`src/rtl/demux_1x16_seq.sv`:
```
// demux_1x16_seq: 1-to-16 serial demultiplexer with direct-select and auto-index deserializer modes
// Ports:
//   clk        rising-edge clock
//   rst_n      asynchronous active-low reset
//   data_in    serial bit to route
//   in_valid   data_in is consumed on this edge
//   sel        target channel in direct mode
//   auto_mode  0 = direct demux, 1 = auto-index deserializer
//   out        registered channel bank (bit k = channel k)
//   out_valid  one-cycle pulse when the bank holds a fresh result
//   idx        current auto-mode write index
//   busy       auto-mode frame partially filled
//   frame_err  (only with DEMUX_FRAME_ERR_EN) one-cycle pulse after a frame abort
module demux_1x16_seq #(
  parameter int WIDTH = 16
) (
  input  logic             clk,
  input  logic             rst_n,
  input  logic             data_in,
  input  logic             in_valid,
  input  logic [3:0]       sel,
  input  logic             auto_mode,
  output logic [WIDTH-1:0] out,
  output logic             out_valid,
  output logic [3:0]       idx,
  output logic             busy
`ifdef DEMUX_FRAME_ERR_EN
  ,
  output logic             frame_err
`endif
);
  typedef enum logic {IDLE, FILL} state_t;
  state_t           state_q, state_d;
  logic [3:0]       idx_q, idx_d;
  logic [WIDTH-1:0] out_q, out_d;
  logic             out_valid_q, out_valid_d;
  logic             abort;
  always_ff @(posedge clk or negedge rst_n)
    if (!rst_n) begin
      state_q     <= IDLE;
      idx_q       <= 4'd0;
      out_q       <= '0;
      out_valid_q <= 1'b0;
    end else begin
      state_q     <= state_d;
      idx_q       <= idx_d;
      out_q       <= out_d;
      out_valid_q <= out_valid_d;
    end
  // idx_q is held at 0 whenever the FSM is in IDLE, so it is the write
  // index in both states; an abort and a direct write may share one edge.
  always_comb begin
    abort       = (state_q == FILL) && !auto_mode;
    state_d     = abort ? IDLE : state_q;
    idx_d       = abort ? 4'd0 : idx_q;
    out_d       = out_q;
    out_valid_d = 1'b0;
    if (in_valid && auto_mode) begin
      out_d[idx_q] = data_in;
      state_d      = (idx_q == 4'd15) ? IDLE : FILL;
      idx_d        = idx_q + 4'd1;
      out_valid_d  = (idx_q == 4'd15);
    end else if (in_valid) begin
      out_d[sel]  = data_in;
      out_valid_d = 1'b1;
    end
  end
  always_comb begin
    out       = out_q;
    out_valid = out_valid_q;
    idx       = idx_q;
    busy      = (state_q == FILL);
  end
`ifdef DEMUX_FRAME_ERR_EN
  logic frame_err_q;
  always_ff @(posedge clk or negedge rst_n)
    if (!rst_n) frame_err_q <= 1'b0;
    else        frame_err_q <= abort;
  assign frame_err = frame_err_q;
`endif
endmodule

```
`config.mk`:
```
export PLATFORM = ihp-sg13g2
export DESIGN_NAME = demux_1x16_seq
export DESIGN_NICKNAME = d
export VERILOG_FILES = /design/src/rtl/demux_1x16_seq.sv
export SDC_FILE = /design/constraint.sdc
export NUM_CORES = 1
export LEC_CHECK = 0
export BUFFER_PORTS_ARGS = -buffer_cell sg13g2_buf_2
export CAP_MARGIN = 40
export CELL_PAD_IN_SITES_DETAIL_PLACEMENT = 0
export CELL_PAD_IN_SITES_GLOBAL_PLACEMENT = 1
export CORE_MARGIN = 18
export CORE_UTILIZATION = 42
export CTS_BUF_LIST = sg13g2_buf_16
export CTS_CLUSTER_DIAMETER = 80
export DETAILED_ROUTE_END_ITERATION = 16
export GPL_TIMING_DRIVEN = 0
export PLACE_DENSITY_LB_ADDON = 0.1
export SLEW_MARGIN = 0
export SYNTH_ARGS = -nofsm -noshare
export SYNTH_HDL_FRONTEND = slang
export SYNTH_SLANG_ARGS = --single-unit
```
`constraint.sdc`:
```
create_clock -name clk -period 1.4 [get_ports clk]
set_clock_uncertainty 0.15 [all_clocks]
set_input_delay 0.28 -clock clk [delete_from_list [all_inputs] [get_ports clk]]
set_output_delay 0.28 -clock clk [all_outputs]
set_load 0.02 [all_outputs]
```
# Word level (Yosys, flattened, before mapping)
# Index checks and enable logic that the tools add are counted.
dict set report word_totals {
  output_inout_bits 22
  in_bits 9
  mem_count 0
  regBits 22
  mem_bits_ro 0
  latchBits 0
  mem_bits_rw 0
}
dict set report classes {
  shift 0
  addsub 1
  div_mod_pow 0
  n_bitwise 0
  eq_ne 1
  reduce_logical 7
  n_lt_le_gt_ge 4
  multipliers 0
  muxes 15
}
# cell count
set ops {}
lappend ops {{16-bit bitwise mux} 2}
lappend ops {{16-bit 2-to-1 mux} 2}
lappend ops {{4-bit by 5-bit less-than comparator with 1-bit output (second input constant)} 2}
lappend ops {{1-bit demux with 4-bit select} 2}
lappend ops {{4-bit by 1-bit greater-or-equal comparator with 1-bit output (second input constant)} 2}
lappend ops {{4-bit 2-to-1 mux} 2}
lappend ops {{1-bit 2-to-1 mux} 7}
lappend ops {{4-bit by 1-bit adder with 4-bit output (second input constant)} 1}
lappend ops {{4-bit equality test (second input constant)} 1}
lappend ops {{1-bit logical AND} 4}
lappend ops {{2-bit nonzero test} 2}
lappend ops {{1-bit zero test} 1}

# Depth between registers and ports, before layout
# Gate-level depths: netlist of the first run.
dict set report logic_depth {
  depth_word 7
  ltp_mapped 5
  depth_no_buf 4
}

# Least setup slack after synthesis of the first run
# OpenSTA, ideal clock, no wires.
dict set report synth_timing {
  path_kind {register to register}
  startpoint {register idx_q[0], in the netlist idx[0]}
  endpoint {register out_q[7], in the netlist out[7]}
  t_arrival_ns 0.810
  stages_incl_launch_ff 5
  path_buffers 0
  setup_slack_ns 0.322
  path_cell_list {dfrbpq_1 > nand2_1 > nor4_1 > a21oi_1 > mux2_1}
}
dict set report synth_via {
  elab_chain_cells 6
  elab_cells_between_ends 7
}
# item line_no
set synth_rtl {}
lappend synth_rtl {{start, declared} 34} ;# logic [3:0] idx_q, idx_d;
lappend synth_rtl {{start signal, assigned} 46} ;# idx_q <= idx_d;
lappend synth_rtl {{4-bit by 5-bit less-than comparator with 1-bit output (implied by the code) / 4-bit by 1-bit greater-or-equal comparator with 1-bit output (equally long branches)} 59} ;# out_d[idx_q] = data_in;
lappend synth_rtl {{1-bit logical AND (implied by the code)} 59}
lappend synth_rtl {{1-bit 2-to-1 mux (implied by the code)} 59}
lappend synth_rtl {{1-bit demux with 4-bit select (*)} 59}
lappend synth_rtl {{16-bit bitwise mux (*)} 59}
lappend synth_rtl {{16-bit 2-to-1 mux (*)} 58} ;# if (in_valid && auto_mode) begin
lappend synth_rtl {{end signal, assigned} 47} ;# out_q <= out_d;
lappend synth_rtl {{end, declared} 35} ;# logic [WIDTH-1:0] out_q, out_d;
# Every way passes the cells marked *; elsewhere a longest branch is shown, timed or not.
# A chain may end at the register's enable or synchronous reset.

# Worst setup path after layout of the first run
dict set report layout_timing {
  startpoint {input auto_mode}
  endpoint {register out_q[8], in the netlist out[8]}
}
dict set report layout_via {
  elab_chain_cells 2
  elab_cells_between_ends 3
}
# item line_no
set layout_rtl {}
lappend layout_rtl {{start, declared} 22} ;# input logic auto_mode,
lappend layout_rtl {{1-bit logical AND (*)} 58}
lappend layout_rtl {{16-bit 2-to-1 mux / 2-bit nonzero test (equally long branches)} --}
# Marked as above.

==> results.md, run 1 <==
* Status: complete, no violations
* RePlAce Congestion at around 0.48
* First-pass GRT wire length at between 6000 and 7000 µm
* Min Tclk post-route at roughly 1200 ps
* CTS tree: built
* WS Path Type: in -> reg
* Sw frac at 0.212
* Synthesized net count at around 120
* TritonRoute pass-1 iters at 4
* Worst-path fanout max at 8
* Worst r2r dst: out[7]
* Layout area overhead at 26.2%
* HP Class: reg -> reg
* Setup-failing EPs final at 0
* Worst vdd ir at 3680 µV
* Synth area leaders: dfrbpq_1 (52%), mux2_1 (15%), a22oi_1 (7.8%), nor3_2 (4.7%), nor2_1 (3.1%)
* Setup TNS at 0 ps
* Fin. Hold Viols at 0
* Slowest stage cell, crit path: nor3_2
* #FFs+latches synth at 22
* Max Cap Viol at 0
* Slew HR at 0.905
* Fraction of layout cells with a size suffix above 1 at 0.293
* Post-CTS Hold Fix Bufs at 0
* Total power at ~2.3 mW
* Int Pwr at between 1.5 and 2 mW
* Setup crit end: out[8]
* Post-synth cell types at 23
* Worst Setup SP: auto_mode
* DR WL Metal4 at ~30 µm
* CTS Root Cell: buf_16
* Critical path required time at 1270 ps
* Crit-path cells: buf_8 -> buf_1 -> nand2_2 -> nor3_2 -> a22oi_1 -> mux2_1
* Clock insertion delay at the later pin of the skew report at between 100 and 150 ps
* HPWL Detailed at 3130 µm
* Cells after Synth at 108
* Avg WL per Cell at roughly 26 µm
* Final WS setup at 184 ps
* CP arrival at roughly 1100 ps
* Starting Density at 0.438
* Top Layer Used: Metal4
* Cells after DPL at ~140
* Vias per cell at ~6.0
* Tap Cells at 0
* Clock transition at path regs at 20 ps
* Post_cts resized at 0
* CP endpoint kind: flop
* # DRC at 0
* Layout Nets at 159
* FP Rows at 18
* CP top delay family: simple AND/OR/NAND/NOR gates
* Slew Viols, Final at 0
* Max Buffers Root-to-Sink at 2
* Total number of vias at ~900
* Yosys warns at 1
* Fin area at around 2600 µm²
* Switching pwr at slightly below 0.5 mW
* PwrDens at 875 nW/µm²
* Critical Path Source Type: input pin
* IO buf count at 29
* Reg-to-reg critical path startpoint: idx[0]
* Worst path bufs/invs at 2
* Avg Cell Area, Syn at a little under 20 µm²
* CP max stage delay at 170 ps
* Power share of the combinational group at 0.184
* Chip height at around 110 µm
* Initial antenna violation count at 0
* # Post-CTS Setup Buffers at 0
* Largest net degree at the start of global routing at 9
* Final wirelength at 3950 µm
* Ports at 31
* Post-Layout Cell Count at 150
* Slew at the pin closest to its max-slew limit at around 240 ps
* GR Overflow Total at 0
* Max Freq at between 800 and 900 MHz
* Synthesized cell area at 2080 µm²
* Clk pwr share at 0.311
* R2R depth at 4
* Tcrit/Tclk final at 0.869
* Sink Count at 22
* Wire length on Metal2 at between 2000 and 2500 µm
* RSZ-0062 raised after global routing: no
* Max-fanout violation count at 0
* Top cell type's share of synthesized area at 0.519
* DR WL Metal3 at roughly 1800 µm
* Core footprint at about 4700 µm²
* Placed Instance Area at about 2400 µm²
* Starting DRT DRC Count at 44
* Register area share after synthesis at 0.519
* Final ANT Viol Nets at 0
* P_leak at approximately 150 nW
* Die area at 11300 µm²
* DP Worst Slack at between 40 and 50 ps
* Tot GR Track Use at 0.0552
* ANT cells at 0
* Crit path depth at 6
* R2R Setup Slk at 230 ps
* H-tree levels at 2
* Number of global-route vias before repair at 984
* Chip width at around 110 µm
* Share of power burned in registers at 0.505
* CTS buffer count at 5
* Synth area leader: dfrbpq_1
-- worst register-to-register path: cells and delay by family (launching register included) --
kind             cells  stage delay, ps
AO/OA/AOI/OAI        1             100
flip-flops           1             270
multiplexers         1             160
AND/OR/NAND/NOR      2             380
-- power groups by stage --
stage / Clock [mW] / Sequential, mW / Combinational [mW]
4_1_cts: 0.725 / 1.16 / 0.434
3_5_place_dp: 0 / 1.17 / 0.432
6_report: 0.713 / 1.16 / 0.422
5_1_grt: 0.748 / 1.18 / 0.467
3_3_place_gp: 0 / 1.16 / 0.425
2_1_floorplan: 0 / 1.25 / 0.150
-- stage by stage --
stage / utilization / hold slack [ps]
after floorplan: - / 211
after global placement: 0.494 / 159
after detailed placement: 0.503 / 159
after CTS: 0.553 / 166
after global routing: 0.553 / 177
final: 0.553 / 161
-- Yosys cell counts --
| cell | number |
|---|---|
| and2_1 | 2 |
| xor2_1 | 1 |
| nand2_2 | 1 |
| nand2_1 | 5 |
| a22oi_1 | 15 |
| a21o_1 | 2 |
| nand2b_1 | 1 |
| nand4_1 | 1 |
| nor2_1 | 9 |
| or3_1 | 1 |
| xnor2_1 | 1 |
| nor3_2 | 6 |
| and3_1 | 1 |
| dfrbpq_1 | 22 |
| buf_8 | 1 |
| buf_1 | 1 |
| and2_2 | 1 |
| a21oi_1 | 3 |
| inv_1 | 8 |
| nor3_1 | 7 |
| mux2_1 | 17 |
| nor4_1 | 1 |
| inv_4 | 1 |
-- per-layer routing --
layer / track usage / up-vias
Metal1: - / 497
Metal2: 0.140 / 394
Metal3: 0.0870 / 6
Metal4: 0 / 0
Metal5: 0 / -
-- placed cells by master, fill, tap and decap left out, types with 2 or more instances in the layout --
master | synthesis | layout
buf_16 | 0 | 5
a21oi_1 | 3 | 3
a22oi_1 | 15 | 15
nand2_1 | 5 | 5
dfrbpq_1 | 22 | 22
and2_1 | 2 | 2
inv_1 | 8 | 10
a21o_1 | 2 | 2
buf_2 | 0 | 29
buf_1 | 1 | 7
mux2_1 | 17 | 17
nor2_1 | 9 | 9
nor3_1 | 7 | 7
nor3_2 | 6 | 6
-- sequential cells by signal, summed over array words and instances, names as in the netlist --
signal     cells
busy           1
out           16
out_valid      1
idx            4
-- worst min-delay path by stage --
stage / depth (start not counted) / end / startpoint / slack [ps]
after CTS: 1 / out[1] / out[1] / 170
after floorplan: 1 / out[7] / out[7] / 210
after global placement: 1 / out[0] / out[0] / 160
final: 1 / out[0] / out[0] / 160
after global routing: 1 / out[5] / out[5] / 180
after detailed placement: 1 / out[1] / out[1] / 160
-- kinds of logic after synthesis --
| group | synth area share |
|---|---|
| buf+inv | 0.0411 |
| xor+xnor | 0.0140 |
| mux | 0.149 |
| compound gates | 0.104 |
| simple gates | 0.173 |
| flops | 0.519 |
-- cell type report --
class	instances	area, µm²
inverter	9	54.4
timing repair buffer	35	307
clock inverter	2	10.9
sequential	22	1080
clock buffer	5	227
multi-input combinational	75	913
buffer	2	30.8
fill	277	2120
Power figures use the tool's default switching activity.
==> run 2: changes to the inputs <==
CORE_UTILIZATION = 38   (was 42)
clock period = 1 ns   (was 1.4 ns; I/O delays follow)
==> run 2 against run 1 <==
Worst hold slack got worse by 70 ps. Wire length increased by 16%. Combinational power increased by 57%. Critical path depth decreased by 2. Critical path type is now reg -> reg. The flow now finishes with violations (setup timing). Worst setup slack got worse by 180 ps. Flip-flop and latch count unchanged. Global-route usage decreased by 0.077 points. Power increased by 44%. Final cell count increased by 11%. Largest power group unchanged. Sequential power increased by 40%. Clock power increased by 43%.
==> results.md, run 2 (synthesis results as in run 1) <==
* CP endpoint kind: flop
* Layout Nets at 174 (+9.4%)
* CP max stage delay at 220 ps (+50 ps)
* CTS Root Cell: buf_16
* Number of global-route vias before repair at 1040 (+5.7%)
* Worst vdd ir at 3710 µV (+0.88%)
* Crit-path cells: inv_2 -> nor3_2 -> a22oi_1 -> mux2_1
* Largest net degree at the start of global routing at 9 (unchanged)
* WS Path Type: reg -> reg
* Tap Cells at 0 (unchanged)
* Worst path bufs/invs at 1 (-1)
* Starting DRT DRC Count at 73 (+66%)
* # DRC at 0 (unchanged)
* Slew Viols, Final at 0 (unchanged)
* Max Buffers Root-to-Sink at 2 (unchanged)
* Setup-failing EPs final at 1 (+1)
* Die area at 12100 µm² (+6.9%)
* Initial antenna violation count at 0 (unchanged)
* Final ANT Viol Nets at 0 (unchanged)
* Fin. Hold Viols at 0 (unchanged)
* Slowest stage cell, crit path: dfrbpq_2
* Max-fanout violation count at 0 (unchanged)
* ANT cells at 0 (unchanged)
* Chip width at 110 µm (+3.4%)
* Final WS setup at -1.14 ps (-185 ps)
* FILL cells at 299 (+7.9%)
* Commonest non-fill, non-tap cells in the layout: buf_2 (29), buf_1 (21), dfrbpq_1 (18)
* CTS tree: built
* Slew HR at 0.898 (-0.00716)
* Max Cap Viol at 0 (unchanged)
* Tot GR Track Use at 0.0544 (-0.000772)
* Critical path required time at 870 ps (-400 ps)
* Final wirelength at 4580 µm (+16%)
* Min Tclk post-route at approximately 1000 ps
* FP Rows at 19 (+1)
* DR WL Metal4 at 160 µm (+430%)
* Most common cell after layout, fill and taps aside: buf_2
* First-pass GRT wire length at 6830 µm (+7.6%)
* Vias per cell at 5.93 (-0.87%)
* Sink Count at 22 (unchanged)
* Tcrit/Tclk final at 1.00
* TritonRoute pass-1 iters at 4 (unchanged)
* PwrDens at 1160 nW/µm² (+32%)
* Chip height at 110 µm (+3.4%)
* Total power at 3.30 mW (+44%)
* GR Overflow Total at 0 (unchanged)
* Top Layer Used: Metal4
* Status: finished with violations
* Max FFs per register at 16 (unchanged)
* Failing checks: setup timing
* Starting Density at 0.394 (-0.0448)
* H-tree levels at 2 (unchanged)
* RSZ-0062 raised after global routing: yes
* Avg WL per Cell at 27.6 µm (+4.8%)
* Core footprint at 5270 µm² (+11%)
* CTS buffer count at 5 (unchanged)
* IO buf count at 29 (unchanged)
* Fraction of layout cells with a size suffix above 1 at 0.373 (+0.0802)
* Total number of vias at 984 (+9.7%)
* Slew at the pin closest to its max-slew limit at 256 ps (+18.0 ps)
* Clock transition at path regs at 20 ps (about the same)
* CP arrival at 870 ps (-210 ps)
* Post-CTS Hold Fix Bufs at 0 (unchanged)
* DR WL Metal3 at 1980 µm (+12%)
* Finished Core Util at 0.542 (-0.0115)
* P_leak at 171 nW (+17%)
* HPWL Detailed at 3330 µm (+6.1%)
* RePlAce Congestion at 0.492 (+3.1%)
* Layout area overhead at 37.7%
* Max Freq at 999 MHz
* Critical Path Source Type: flop
* Clock insertion delay at the later pin of the skew report at 130 ps (about the same)
* Ports at 31 (unchanged)
* Worst-path fanout max at 5 (-3)
* HP Class: in -> reg
* CP top delay family: flip-flops
* Wire length on Metal2 at 2450 µm (+14%)
==> run 2: metal layers <==
layer / global-route usage / vias to the layer above
Metal3: 0.0870 / 21
Metal1: - / 523
Metal4: 0 / 0
Metal5: 0 / -
Metal2: 0.137 / 440
==> run 2: metrics by stage <==
stage          area [µm²]  TNS [ps]  setup WS [ps]  instances  hold WS (ps)
6_report             2860     -1.14          -1.14        166          91.5
5_1_grt              2860      -271          -49.7        166          92.7
4_1_cts              2790     -8.46          -8.46        157           101
3_5_place_dp         2390     -4650           -289        143           159
3_3_place_gp         2340     -2640           -185        137           158
2_1_floorplan        2080         0           3.42        108           138
==> run 2: worst reg2reg max path: cells and delay by family, from the launching register on <==
| kind | cells | stage delay [ps] |
|---|---|---|
| AOI/OAI and AO/OA | 1 | 150 |
| muxes | 1 | 160 |
| buffers and inverters | 1 | 40 |
| and+or+nand+nor | 1 | 170 |
| DFF | 1 | 220 |
==> run 2: path summary, 6_finish.rpt <==
kind,from,endpoint,slack (ps),cells after the start
setup / recovery,idx[0],out[9],-1,4
hold / removal,in_valid,out_valid,90,3
setup reg to reg,idx[0],out[9],-1,4
hold reg to reg,out[2],out[2],160,1
max in group asynchronous,rst_n,out[12],110,3
min in group asynchronous,rst_n,out[3],270,2
==> run 2: power by group <==
part	internal (mW)	switching, mW
Combinational	0.314	0.350
Sequential	1.52	0.0980
Clock	0.736	0.279
==> run 2: timing repair <==
| action | in CTS | in global routing |
|---|---|---|
| setup buffers | 6 | 10 |
| resized for setup | 17 | 6 |
| setup endpoints to repair | 17 | 16 |
| pin swaps | 7 | 12 |
==> run 2: final cells by class <==
class	instances	area (µm²)	area share
sequential	22	1090	0.380
multi-input combinational	75	963	0.337
timing repair buffer	50	454	0.159
clock buffer	5	227	0.0794
inverter	9	59.9	0.0210
buffer	2	52.6	0.0184
clock inverter	3	16.3	0.00571
